**src/rtl/shift_add_multiplier_datapath_pkg.sv**
```systemverilog
// Shared definitions for the shift-and-add multiplier datapath.
// Holds the default operand width and the operand/product types at that width.
package shift_add_multiplier_datapath_pkg;

    localparam int DEFAULT_WIDTH = 8;

    typedef logic [DEFAULT_WIDTH-1:0]   operand_t;
    typedef logic [2*DEFAULT_WIDTH-1:0] product_t;

endpackage

```
**src/rtl/shift_add_multiplier_datapath_iteration_counter.sv**
```systemverilog
// Iteration counter for the shift-and-add multiplier.
// It counts the steps while enabled. The done level rises on the step taken at the terminal count and holds until cleared.
module shift_add_multiplier_datapath_iteration_counter #(
    parameter int CNT_W = 4
) (
    input  logic             clk,
    input  logic             rst,
    input  logic             i_clear,
    input  logic             i_enable,
    input  logic [CNT_W-1:0] i_terminal,
    output logic [CNT_W-1:0] o_cnt,
    output logic             o_done
);

    logic [CNT_W-1:0] r_cnt;
    logic             r_done;

    always_ff @(posedge clk or posedge rst) begin
        if (rst) begin
            r_cnt  <= '0;
            r_done <= 1'b0;
        end else if (i_clear) begin
            r_cnt  <= '0;
            r_done <= 1'b0;
        end else if (i_enable && !r_done) begin
            r_cnt <= r_cnt + CNT_W'(1);
            if (r_cnt == i_terminal) begin
                r_done <= 1'b1;
            end
        end
    end

    assign o_cnt  = r_cnt;
    assign o_done = r_done;

endmodule

```
**src/rtl/shift_add_multiplier_datapath.sv**
```systemverilog
// Sequential shift-and-add multiplier datapath. It processes one multiplier bit per clock, and a run takes WIDTH clocks.
// Define SIGNED_MULT_EN to treat the operands as two's complement. The default build is unsigned.
module shift_add_multiplier_datapath
    import shift_add_multiplier_datapath_pkg::*;
#(
    parameter int WIDTH = DEFAULT_WIDTH
) (
    input  logic                 clk,
    input  logic                 rst,
    input  logic                 enable_flag,
    input  logic [WIDTH-1:0]     multiplicand,
    input  logic [WIDTH-1:0]     multiplier,
    output logic [2*WIDTH-1:0]   product,
    output logic                 counter_flag
);

    localparam int               CNT_W    = $clog2(WIDTH) + 1;
    localparam logic [CNT_W-1:0] TERMINAL = CNT_W'(WIDTH - 1);

    // Handshake with the control unit:
    // - While enable_flag is high, the operands are loaded and all state is cleared. The last high cycle wins.
    // - Each cycle with enable_flag low is one iteration.
    // - counter_flag=1 means product is valid. It holds until enable_flag rises again.
    logic [2*WIDTH-1:0] r_acc;
    logic [2*WIDTH-1:0] r_a;
    logic [WIDTH-1:0]   r_b;
    logic [2*WIDTH-1:0] r_product;
    logic [2*WIDTH-1:0] w_acc_next;
    logic [2*WIDTH-1:0] w_result;
    logic [WIDTH-1:0]   w_load_a;
    logic [WIDTH-1:0]   w_load_b;
    logic [CNT_W-1:0]   w_cnt;
    logic               w_done;
    logic               w_step;
    logic               w_last;

    shift_add_multiplier_datapath_iteration_counter #(
        .CNT_W (CNT_W)
    ) u_iteration_counter (
        .clk        (clk),
        .rst        (rst),
        .i_clear    (enable_flag),
        .i_enable   (!enable_flag),
        .i_terminal (TERMINAL),
        .o_cnt      (w_cnt),
        .o_done     (w_done)
    );

    assign w_step     = !enable_flag && !w_done;
    assign w_last     = w_step && (w_cnt == TERMINAL);
    assign w_acc_next = r_acc + (r_b[0] ? r_a : '0);

`ifdef SIGNED_MULT_EN
    logic r_sign;

    // The magnitude of -2^(WIDTH-1) is 2^(WIDTH-1), which still fits in WIDTH unsigned bits.
    assign w_load_a = multiplicand[WIDTH-1] ? -multiplicand : multiplicand;
    assign w_load_b = multiplier[WIDTH-1]   ? -multiplier   : multiplier;
    assign w_result = r_sign ? -w_acc_next : w_acc_next;

    always_ff @(posedge clk or posedge rst) begin
        if (rst) begin
            r_sign <= 1'b0;
        end else if (enable_flag) begin
            r_sign <= multiplicand[WIDTH-1] ^ multiplier[WIDTH-1];
        end
    end
`else
    assign w_load_a = multiplicand;
    assign w_load_b = multiplier;
    assign w_result = w_acc_next;
`endif

    always_ff @(posedge clk or posedge rst) begin
        if (rst) begin
            r_acc     <= '0;
            r_a       <= '0;
            r_b       <= '0;
            r_product <= '0;
        end else if (enable_flag) begin
            r_acc     <= '0;
            r_a       <= {{WIDTH{1'b0}}, w_load_a};
            r_b       <= w_load_b;
            r_product <= '0;
        end else if (w_step) begin
            r_acc <= w_acc_next;
            r_a   <= r_a << 1;
            r_b   <= r_b >> 1;
            if (w_last) begin
                r_product <= w_result;
            end
        end
    end

    assign product      = r_product;
    assign counter_flag = w_done;

endmodule
```
**config.mk**
```make
export PLATFORM = ihp-sg13g2
export DESIGN_NAME = shift_add_multiplier_datapath
export DESIGN_NICKNAME = d
export VERILOG_FILES = /design/src/rtl/shift_add_multiplier_datapath_pkg.sv /design/src/rtl/shift_add_multiplier_datapath_iteration_counter.sv /design/src/rtl/shift_add_multiplier_datapath.sv
export SDC_FILE = /design/constraint.sdc
export NUM_CORES = 1
export LEC_CHECK = 0
export ABC_AREA = 1
export ABC_CLOCK_PERIOD_IN_PS = 2800
export BUFFER_PORTS_ARGS = -buffer_cell sg13g2_buf_2
export CAP_MARGIN = 5
export CORE_ASPECT_RATIO = 0.75
export CORE_MARGIN = 18
export CORE_UTILIZATION = 51
export DETAILED_ROUTE_END_ITERATION = 8
export MAX_ROUTING_LAYER = Metal4
export PLACE_DENSITY = 0.83
export SYNTH_ARGS = -nofsm -noshare
export SYNTH_HDL_FRONTEND = slang
export SYNTH_SLANG_ARGS = --single-unit
```
**constraint.sdc**
```tcl
create_clock -name clk -period 2.8 [get_ports clk]
set_input_delay 0.42 -clock clk [delete_from_list [all_inputs] [get_ports clk]]
set_output_delay 0.42 -clock clk [all_outputs]
set_load 0.005 [all_outputs]
```
## After elaboration in Yosys (flattened, before gate mapping)

Index checks and enable logic that the tools add are counted.

| word-level totals | value |
|---|---|
| register bits after elaboration | 61 |
| input bits | 19 |
| output and inout port bits | 17 |

| cells by class | value |
|---|---|
| $add $sub $neg | 2 |
| equality and inequality tests | 1 |
| mux-type cells | 15 |
| reduce and logical (&&, ||, !) cells | 9 |

Operators by type and width:

| kind | number |
|---|---|
| 16-bit 2-to-1 mux | 8 |
| 16-bit adder | 1 |
| 8-bit 2-to-1 mux | 2 |
| 4-bit 2-to-1 mux | 2 |
| 2-bit nonzero test | 3 |
| 4-bit by 1-bit adder with 4-bit output (second input constant) | 1 |
| 4-bit by 3-bit == test with 1-bit output (second input constant) | 1 |
| 2-bit AND reduction | 2 |
| 1-bit 2-to-1 mux | 3 |
| 1-bit logical AND | 2 |
| 1-bit logical NOT | 2 |

## Depth between registers and ports, before layout

Gate-level depths: netlist (run 1).

| depth | value |
|---|---|
| depth after elaboration | 6 |
| mapped depth | 21 |
| depth with buffers taken out | 20 |

## Hierarchy

From an unflattened synthesis (run 1), not the netlist that was laid out.

| unflattened totals | value |
|---|---|
| cells, all modules | 414 |
| area total of the unflattened synthesis | 5940.3 um^2 |

By module, submodules not included:

| module | times used | cells an instance | area each (um^2) | sequential area each (um^2) |
|---|---|---|---|---|
| shift_add_multiplier_datapath | 1 | 378 | 5414.2 | 2743.4 |
| shift_add_multiplier_datapath_iteration_counter | 1 | 36 | 526.2 | 244.9 |

## Worst setup path after synthesis (run 1)

Ideal clock, no wire load.

| path | value |
|---|---|
| path type | register -> register |
| from | reg r_b[0] |
| to | reg r_product[14] (netlist: product[14]) |
| setup time | 0.129 ns |
| data arrival time | 1.488 ns |
| data required time | 2.671 ns |
| slack | 1.184 ns |
| stages on the path, launching flop included | 22 |
| path buffers | 1 |
| period minus slack after synthesis | 1.616 ns |
| cells stage by stage | dfrbpq_1 > buf_2 > nand3_1 > o21ai_1 > nand2_1 > nand2_2 > nand2_2 > nand2_2 > nand2_2 > nand3_1 > nand3_1 > nand2_2 > nand2_2 > nand2_2 > nand2_2 > nand2_2 > nand3_1 > nand2_2 > nand2_2 > nand2b_2 > nand3_1 > o21ai_1 |

| on the way | value |
|---|---|
| cells in the longest elaborated chain, start to end | 5 |

RTL lines:

| element | line | text |
|---|---|---|
| start: declaration | shift_add_multiplier_datapath.sv:26 | `logic [WIDTH-1:0] r_b;` |
| start signal: assignment | shift_add_multiplier_datapath.sv:83 | `r_b <= w_load_b;` |
| start signal: assignment | shift_add_multiplier_datapath.sv:88 | `r_b <= r_b >> 1;` |
| 16-bit 2-to-1 mux | shift_add_multiplier_datapath.sv:51 | `assign w_acc_next = r_acc + (r_b[0] ? r_a : '0);` |
| 16-bit adder | shift_add_multiplier_datapath.sv:51 |  |
| 16-bit 2-to-1 mux | shift_add_multiplier_datapath.sv:89 | `if (w_last) begin` |
| 16-bit 2-to-1 mux | shift_add_multiplier_datapath.sv:85 | `end else if (w_step) begin` |
| 16-bit 2-to-1 mux | shift_add_multiplier_datapath.sv:80 | `end else if (enable_flag) begin` |
| end signal: assignment | shift_add_multiplier_datapath.sv:90 | `r_product <= w_result;` |
| end: declaration | shift_add_multiplier_datapath.sv:27 | `logic [2*WIDTH-1:0] r_product;` |

No other way between the ends. The select of a mux whose other input is x is not followed.
A chain may end at the register's enable or synchronous reset.

## Worst setup path in the final report (run 1)

Same ends and word-level chain as after synthesis.

==> metrics.yaml, run 1 <==
row_count: 23
drv_fanout: 1
crit_type: "flip-flop to flip-flop"
vias: 2687
max_freq_ghz: 0.509
maxCapViolCount: 0
cpMostUsedCell: "nand2_2"
grt.total_usage: 0.107
final.min_clock_period_ns: 1.96
synth_fp_nets: 386
cts.repair.resized: 0
fin_worst_skew_ns: 0.00222
hold_class: "input pin to flip-flop"
slew_violations: 0
yosysTopAreaCellShare: 0.539
viasPerCell: 6.12
synth_cell_type_count: 24
critPathMaxFanout: 8
nets: 457
tightestPinTransition_ns: 0.439
cpMaxStageDelayCell: "dfrbpq_1"
slew-limit-headroom: 0.825
synth_seq_area_share: 0.539
status: "finished, violations left"
rsz0062_at_grt: "false"
cts_tree: "done"
p_leak_uw: 0.286
cts_max_level: 4
arrival_ns: 2.16
postSynthCellCount: 367
holdPathStages: 3
cts_root_buffer: "buf_4"
die_h_um: 126
path_cells: "nand3_1 -> o21ai_1 -> nand2_1 -> nand2_2 -> nand2_2 -> nand2_2 -> nand2_2 -> nand3_1 -> nand3_1 -> nand2_2 -> nand2_2 -> nand2_2 -> nand2_2 -> nand2_2 -> nand3_1 -> nand2_2 -> nand2_2 -> nand2b_2 -> nand3_1 -> o21ai_1"
dp_slack_ns: 0.908
cp_num_cells: 20
drt-total-wl_mm: 10.2
postCtsSetupRepairBufs: 0
timing.final.ws_setup_ns: 0.837
pin_count: 36
pwr_density_cell_nw_per_um2: 330
cp_top_family: "simple AND/OR/NAND/NOR gates"
clock_path_buffers: 2
die_area_um2: 19800
core_um2: 10400
start_util: 0.531
nWellTaps: 0
drc_errors: 0
ys_top_cells_by_area: "dfrbpq_1, o21ai_1, nand2_1, a21oi_1, inv_1"
antenna_found_initial: 0
multi_input_area_um2: 2210
min_period_over_period: 0.701
area_growth_pct: 15.3
grt_pass1_vias: 2853
cts_buffers: 17
endpoint_kind: "flip-flop"
clk_latency_ns: 0.34
start_kind: "flip-flop"
setup_violations: 0
syn_avg_cell_area_um2: 15.1
io_buffers: 35
antennaDiodeCount: 0
hold_viol_final: 0
first_pass_iters: 4
worstRegToRegCells: 20
post-dp-hpwl_mm: 7.92
grt_max_degree: 17
drt_iter0_markers: 109
synth_warnings: 1
ir_drop_v: 0.00972
holdBufCountCts: 0
clock_sinks: 61
final.setup.tns_ns: 0
syn_area_um2: 5540
max_stage_delay_ns: 0.26
drive_above_1_share: 0.148
wl_per_cell_um: 23.3
violations: "max-fanout violations"
globalplace.congestion: 0.583
path_clk_slew_ns: 0.03
grt_pass1_wl_mm: 17.2
fill_cells: 559
grt_overflow: 0
yosys.area.top_type: "dfrbpq_1"
die_w_um: 156
ant_nets: 0
ys_seq_elements: 61
register_area_um2: 2990
layoutNonFillerInstCount: 439
critPathRequiredTime_ns: 3.00
critPathBufInv: 0
place_inst: 419
where the power goes:
part           internal [uW]  total (uW)  switching [uW]
clock                    433         676             243
sequential              1250        1270            24.6
combinational           59.8         160             100
worst min-delay path: cells and delay by family:
kind,cells,cell delay [ns]
buf+inv,2,0.09
compound gates,1,0.05
layer usage:
metal / up-vias / track usage / wire length, um
Metal4: 0 / 0 / 337
Metal5: - / - / 0
Metal1: 1412 / - / -
Metal2: 1221 / 0.173 / 4790
Metal3: 54 / 0.139 / 5110
stage by stage:
step / util / hold WS, ns / cell area [um2] / total power, uW
floorplan: - / 0.267 / 5540 / 1380
global placement: 0.574 / 0.278 / 5980 / 1440
detailed placement: 0.574 / 0.282 / 5980 / 1440
CTS: 0.613 / 0.241 / 6390 / 2120
global route: 0.613 / 0.232 / 6390 / 2190
finish: 0.613 / 0.253 / 6390 / 2110
cell families (layout without fill, tap and decap cells):
| group | after synthesis | count (layout) | share of synthesized area |
|---|---|---|---|
| simple gates | 144 | 144 | 0.217 |
| compound gates | 98 | 98 | 0.168 |
| flops | 61 | 61 | 0.539 |
| buf+inv | 59 | 131 | 0.0625 |
| xor+xnor | 4 | 4 | 0.0105 |
| mux | 1 | 1 | 0.00327 |
synthesized netlist by cell type (all sizes together):
library cell	count
nand2	67
dfrbpq	61
o21ai	52
inv	47
a21oi	34
nor2	30
nand3	18
buf	12
nor3	8
a221oi	6
a22oi	6
nor2b	6
nand2b	5
and3	3
nand3b	3
xnor2	3
and2	2
nand4	2
mux2	1
xor2	1
area by class of cell:
type	count	area share
Sequential cell	61	0.467
Multi-Input combinational cell	247	0.346
Timing Repair Buffer	64	0.0826
Clock buffer	17	0.0613
Inverter	47	0.0403
Clock inverter	3	0.00255
worst paths after layout:
kind	to	start	slack, ns
max reg2reg	product[14]	r_b[0]	0.84
max	product[14]	r_b[0]	0.84
max in group asynchronous	r_a[10]	rst	1.91
min in group asynchronous	r_b[2]	rst	0.35
min reg2reg	product[7]	product[7]	0.29
min	r_b[7]	multiplier[7]	0.25
sequential cells by signal, indices dropped and copies added (netlist names):
register                    count
r_acc                          16
r_b                             8
product                        16
u_iteration_counter.o_cnt       4
u_iteration_counter.o_done      1
r_a                            16
layout by cell type (no fill, tap or decap), types with 2 or more instances in the layout:
master    netlist  final
nand3b_1        3      3
nand4_1         2      2
inv_1          46     49
nand3_1        18     18
buf_1          11     29
and3_1          3      3
buf_2           1     35
nand2b_1        4      4
nor3_1          8      8
nand2_2        11     11
nor2b_1         6      6
o21ai_1        52     52
a22oi_1         6      6
and2_1          2      2
a21oi_1        34     34
buf_8           0     16
a221oi_1        6      6
nand2_1        56     56
dfrbpq_1       61     61
xnor2_1         3      3
nor2_1         30     30
Note: power is estimated with default switching activity, not from simulation.
==> run 2, diff against run 1 <==
--- a/config.mk
+++ b/config.mk
@@ -6,7 +6,7 @@
 export NUM_CORES = 1
 export LEC_CHECK = 0
 export ABC_AREA = 1
-export ABC_CLOCK_PERIOD_IN_PS = 2800
+export ABC_CLOCK_PERIOD_IN_PS = 1740
 export BUFFER_PORTS_ARGS = -buffer_cell sg13g2_buf_2
 export CAP_MARGIN = 5
 export CORE_ASPECT_RATIO = 0.75
@@ -14,7 +14,7 @@
 export CORE_UTILIZATION = 51
 export DETAILED_ROUTE_END_ITERATION = 8
 export MAX_ROUTING_LAYER = Metal4
-export PLACE_DENSITY = 0.83
+export PLACE_DENSITY = 0.86
 export SYNTH_ARGS = -nofsm -noshare
 export SYNTH_HDL_FRONTEND = slang
 export SYNTH_SLANG_ARGS = --single-unit
==> constraint.sdc (replaced) <==
create_clock -name clk -period 1.74 [get_ports clk]
set_input_delay 0.261 -clock clk [delete_from_list [all_inputs] [get_ports clk]]
set_output_delay 0.261 -clock clk [all_outputs]
set_load 0.005 [all_outputs]
==> run 2 against run 1 <==
Compared with the run above:
- the run ends with max-fanout violations, negative setup slack unresolved
- largest power group unchanged
- hold slack got worse by 0.16 ns
- critical endpoint unchanged
- sequential power increased by 61%
- largest cell class unchanged
- power increased by 67%
==> metrics.yaml, run 2 (same netlist as run 1, synthesis figures left out) <==
cts_tree: "done"
max_stage_delay_ns: 0.22
grt_overflow: 0
post-route-util: 0.671
cts_buffers: 17
slew-limit-headroom: 0.865
antenna_found_initial: 0
wl_metal3_mm: 5.67
die_area_um2: 19800
metal4_length_mm: 1.45
maxCapViolCount: 0
cts_root_buffer: "buf_4"
arrival_ns: 2.15
fill_cells: 491
pwr_density_cell_nw_per_um2: 502
drt_iter0_markers: 254
status: "finished, violations left"
critPathRequiredTime_ns: 1.94
clockPowerShare: 0.311
whs_ns: 0.0967
holdBufCountCts: 0
min_period_over_period: 1.12
drt-total-wl_mm: 13.0
critPathMaxFanout: 6
intPower_uw: 2860
layout_commonest_cell: "buf_1"
grt_pass1_wl_mm: 18.9
final.min_clock_period_ns: 1.95
p_switching_uw: 656
hold_class: "input pin to flip-flop"
viasPerCell: 6.44
tightestPinTransition_ns: 0.338
wl_metal2_mm: 5.89
timing.final.ws_setup_ns: -0.211
clk_latency_ns: 0.33
violations: "max-fanout violations, negative setup slack"
antennaDiodeCount: 0
pin_count: 36
die_h_um: 126
fin_worst_skew_ns: 0.00206
drv_fanout: 1
max_freq_ghz: 0.513
grt.total_usage: 0.119
start_util: 0.531
die_w_um: 156
final_cell_mix: "buf_1, dfrbpq_1, o21ai_1"
vias: 3222
swShare: 0.187
combPwrFrac: 0.104
grt_max_degree: 17
io_buffers: 35
nWellTaps: 0
path_cells: "nand3_1 -> o21ai_1 -> nand2_1 -> nand2_2 -> nand2_2 -> nand2_2 -> nand2_2 -> nand3_1 -> nand3_1 -> nand2_2 -> nand2_2 -> nand2_2 -> nand2_2 -> nand2_2 -> nand3_1 -> nand2_2 -> nand2_2 -> nand2b_2 -> nand3_1 -> o21ai_1"
path_clk_slew_ns: 0.03
setup_violations: 19
drive_above_1_share: 0.196
endpoint_kind: "flip-flop"
post-dp-hpwl_mm: 8.58
ir_drop_v: 0.00483
cpMostUsedCell: "nand2_2"
hold_viol_final: 0
clock_path_buffers: 2
clock_sinks: 61
cpMaxStageDelayCell: "dfrbpq_2"
p_leak_uw: 0.264
start_kind: "flip-flop"
drc_errors: 0
crit_type: "flip-flop to flip-flop"
first_pass_iters: 5
grt_pass1_vias: 3032
nets: 518
wl_per_cell_um: 26.0
slew_violations: 0
ant_nets: 0
rsz0062_at_grt: "true"
globalplace.congestion: 0.604
core_um2: 10400
row_count: 23
area_growth_pct: 26.2
maxUsedRoutingLayer: "Metal4"
cts_max_level: 4
seq_power_share: 0.584
## run 2: cell count changes in the layout (fill, tap and decap cells not counted), moves of 4 or more
cell,delta
buf_1,+50
a21oi_1,-7
a21oi_2,+7
buf_2,+7
nand2_1,-6
nand2_2,+6
buf_8,+4
## run 2: power groups by stage
stage | combinational [uW] | clock [uW] | sequential, uW
floorplan | 170 | 0 | 2050
global placement | 255 | 0 | 2060
detailed placement | 269 | 0 | 2060
CTS | 294 | 1110 | 2050
global route | 400 | 1180 | 2060
finish | 366 | 1090 | 2050
## run 2: critical path, delay by kind of cell (launching register included)
family	cells	cell delay, ns
AND/OR/NAND/NOR	18	1.31
AO/OA/AOI/OAI	2	0.30
flip-flops	1	0.22
## run 2: repair_timing
action | CTS | global route
gates resized for setup | 3 | 32
pin swaps | 4 | 13
hold endpoints to repair | 0 | 0
setup buffers | 35 | 28
endpoints found under the setup margin | 5 | 22
## run 2: final cells by class
cell class	instances	area, um2	share of cell area
Sequential cell	61	2990	0.428
Clock inverter	3	16.3	0.00233
Timing Repair Buffer	125	1050	0.150
Clock buffer	17	392	0.0560
Inverter	47	263	0.0376
Multi-Input combinational cell	247	2280	0.327
## run 2: path summary, 6_finish.rpt
check                              end  slack (ns)          start  depth (start not counted)
min in group asynchronous     r_acc[3]        0.25            rst                          2
setup / recovery           product[14]       -0.21         r_b[0]                         20
max in group asynchronous    r_acc[10]        0.98            rst                          4
hold reg to reg             product[7]        0.29     product[7]                          2
setup reg to reg           product[14]       -0.21         r_b[0]                         20
hold / removal                  r_b[7]         0.1  multiplier[7]                          3
## run 2: routing by layer
layer / global-route usage / up-vias
Metal5: - / -
Metal4: 0.00466 / 0
Metal1: - / 1535
Metal3: 0.140 / 234
Metal2: 0.205 / 1453
## run 2: through the flow
step	setup WS, ns	area, um2	std cells	TNS [ns]	power [uW]
after floorplan	0.124	5540	367	0	2220
after global placement	0.100	6080	432	0	2320
after detailed placement	-0.0747	6080	432	-0.140	2330
after CTS	-0.00362	6760	487	-0.00362	3450
after global routing	-0.363	7000	500	-5.60	3630
final	-0.211	7000	500	-2.00	3510
==> run 3, diff against run 2 <==
--- a/config.mk
+++ b/config.mk
@@ -18,3 +18,4 @@
 export SYNTH_ARGS = -nofsm -noshare
 export SYNTH_HDL_FRONTEND = slang
 export SYNTH_SLANG_ARGS = --single-unit
+export TNS_END_PERCENT = 20
==> run 3 against run 2 <==
Compared with the run above:
- the flow still finishes with violations (max-fanout violations, negative setup slack)
- critical path type unchanged
- non-clock buffer count rose by 2
- hold slack lost 0.0031 ns
- worst setup slack lost 0.011 ns
- cell count is 0.40% higher
==> metrics.yaml, run 3 (same netlist as run 1, synthesis figures left out) <==
dpl_cell_area_um2: 6080
critPathRequiredTime_ns: 1.94
start_util: 0.531
layoutNonFillerInstCount: 502
final_cell_area_um2: 6990
cpMaxStageDelayCell: "dfrbpq_2"
die_area_um2: 19800
tightestPinTransition_ns: 0.325
whs_ns: 0.0937
status: "finished, violations left"
cts_tree: "done"
setup_violations: 16
post-dp-hpwl_mm: 8.58
pin_count: 36
cts_max_level: 4
cp_top_family: "simple AND/OR/NAND/NOR gates"
core_um2: 10400
io_buffers: 35
violations: "max-fanout violations, negative setup slack"
pwr_density_cell_nw_per_um2: 502
place_inst: 432
slew-limit-headroom: 0.870
crit_type: "flip-flop to flip-flop"
antennaDiodeCount: 0
rsz0062_at_grt: "true"
clock_path_buffers: 2
ir_drop_v: 0.0134
viasPerCell: 6.35
final_cell_mix: "buf_1, dfrbpq_1, o21ai_1"
final.setup.tns_ns: -1.60
nWellTaps: 0
path_clk_slew_ns: 0.03
antenna_found_initial: 0
cts_buffers: 17
globalplace.congestion: 0.604
multi_input_area_um2: 2280
first_pass_iters: 4
min_period_over_period: 1.13
fin_worst_skew_ns: 0.00450
hold_viol_final: 0
wl_per_cell_um: 25.6
grt_overflow: 0
critPathBufInv: 0
final.min_clock_period_ns: 1.96
grt_max_degree: 17
max_stage_delay_ns: 0.22
ant_nets: 0
slew_violations: 0
p_leak_uw: 0.262
grt.total_usage: 0.119
area_growth_pct: 26.1
start_kind: "flip-flop"
clk_latency_ns: 0.34
grt_pass1_wl_mm: 18.9
drv_fanout: 1
clock_sinks: 61
hold_class: "input pin to flip-flop"
register_area_um2: 2990
die_w_um: 156
critPathMaxFanout: 6
grt_pass1_vias: 3032
drive_above_1_share: 0.195
cts_root_buffer: "buf_4"
drt_iter0_markers: 227
max_freq_ghz: 0.510
holdBufCountCts: 0
die_h_um: 126
arrival_ns: 2.16
drc_errors: 0
fill_cells: 499
vias: 3187
layout_commonest_cell: "buf_1"
timing.final.ws_setup_ns: -0.222
r2r_setup_slack_ns: -0.22
drt-total-wl_mm: 12.9
endpoint_kind: "flip-flop"
row_count: 23
path_cells: "nand3_1 -> o21ai_1 -> nand2_1 -> nand2_2 -> nand2_2 -> nand2_2 -> nand2_2 -> nand3_1 -> nand3_1 -> nand2_2 -> nand2_2 -> nand2_2 -> nand2_2 -> nand2_2 -> nand3_1 -> nand2_2 -> nand2_2 -> nand2b_2 -> nand3_1 -> o21ai_1"
nets: 520
cpMostUsedCell: "nand2_2"
maxCapViolCount: 0
[run 3: changes by cell type in the layout (fill, tap and decap cells not counted), sizes merged]
| cell | change |
|---|---|
| buf | +2 |
[run 3: per-layer routing]
metal	vias up	wire length, um	global-route usage
Metal5	-	0	-
Metal4	0	1260	0.00466
Metal3	226	5610	0.140
Metal2	1421	5980	0.205
Metal1	1540	-	-
[run 3: where the power goes]
part | internal [uW] | switching [uW]
clock network | 697 | 398
registers | 2010 | 44.2
logic | 149 | 211
[run 3: cell type report]
| cell class | instances | share of cell area |
|---|---|---|
| Clock buffer | 17 | 0.0561 |
| Clock inverter | 3 | 0.00234 |
| Inverter | 47 | 0.0374 |
| Multi-Input combinational cell | 247 | 0.325 |
| Sequential cell | 61 | 0.428 |
| Timing Repair Buffer | 127 | 0.151 |
[run 3: stage by stage]
step,power [uW],util,setup WS [ns]
global placement,2320,0.583,0.100
floorplan,2220,-,0.124
finish,3510,0.670,-0.222
global route,3630,0.670,-0.359
detailed placement,2330,0.583,-0.0747
CTS,3450,0.648,-0.00362
[run 3: worst min-delay path: stages]
cell	delay, ns
buf_2	0.06
inv_1	0.03
o21ai_1	0.05
[run 3: final timing paths]
kind	end	cells past startpoint	start
setup / recovery	product[14]	20	r_b[0]
hold / removal	r_b[7]	3	multiplier[7]
setup reg to reg	product[14]	20	r_b[0]
hold reg to reg	product[7]	2	product[7]
max in group asynchronous	r_a[11]	4	rst
min in group asynchronous	r_a[3]	2	rst
[run 3: what timing repair did]
action | in CTS | in global routing
resized for setup | 3 | 31
hold endpoints to repair | 0 | 0
setup buffers | 35 | 23
endpoints found under the setup margin | 5 | 22
gates cloned | 0 | 0
pin swaps | 4 | 9
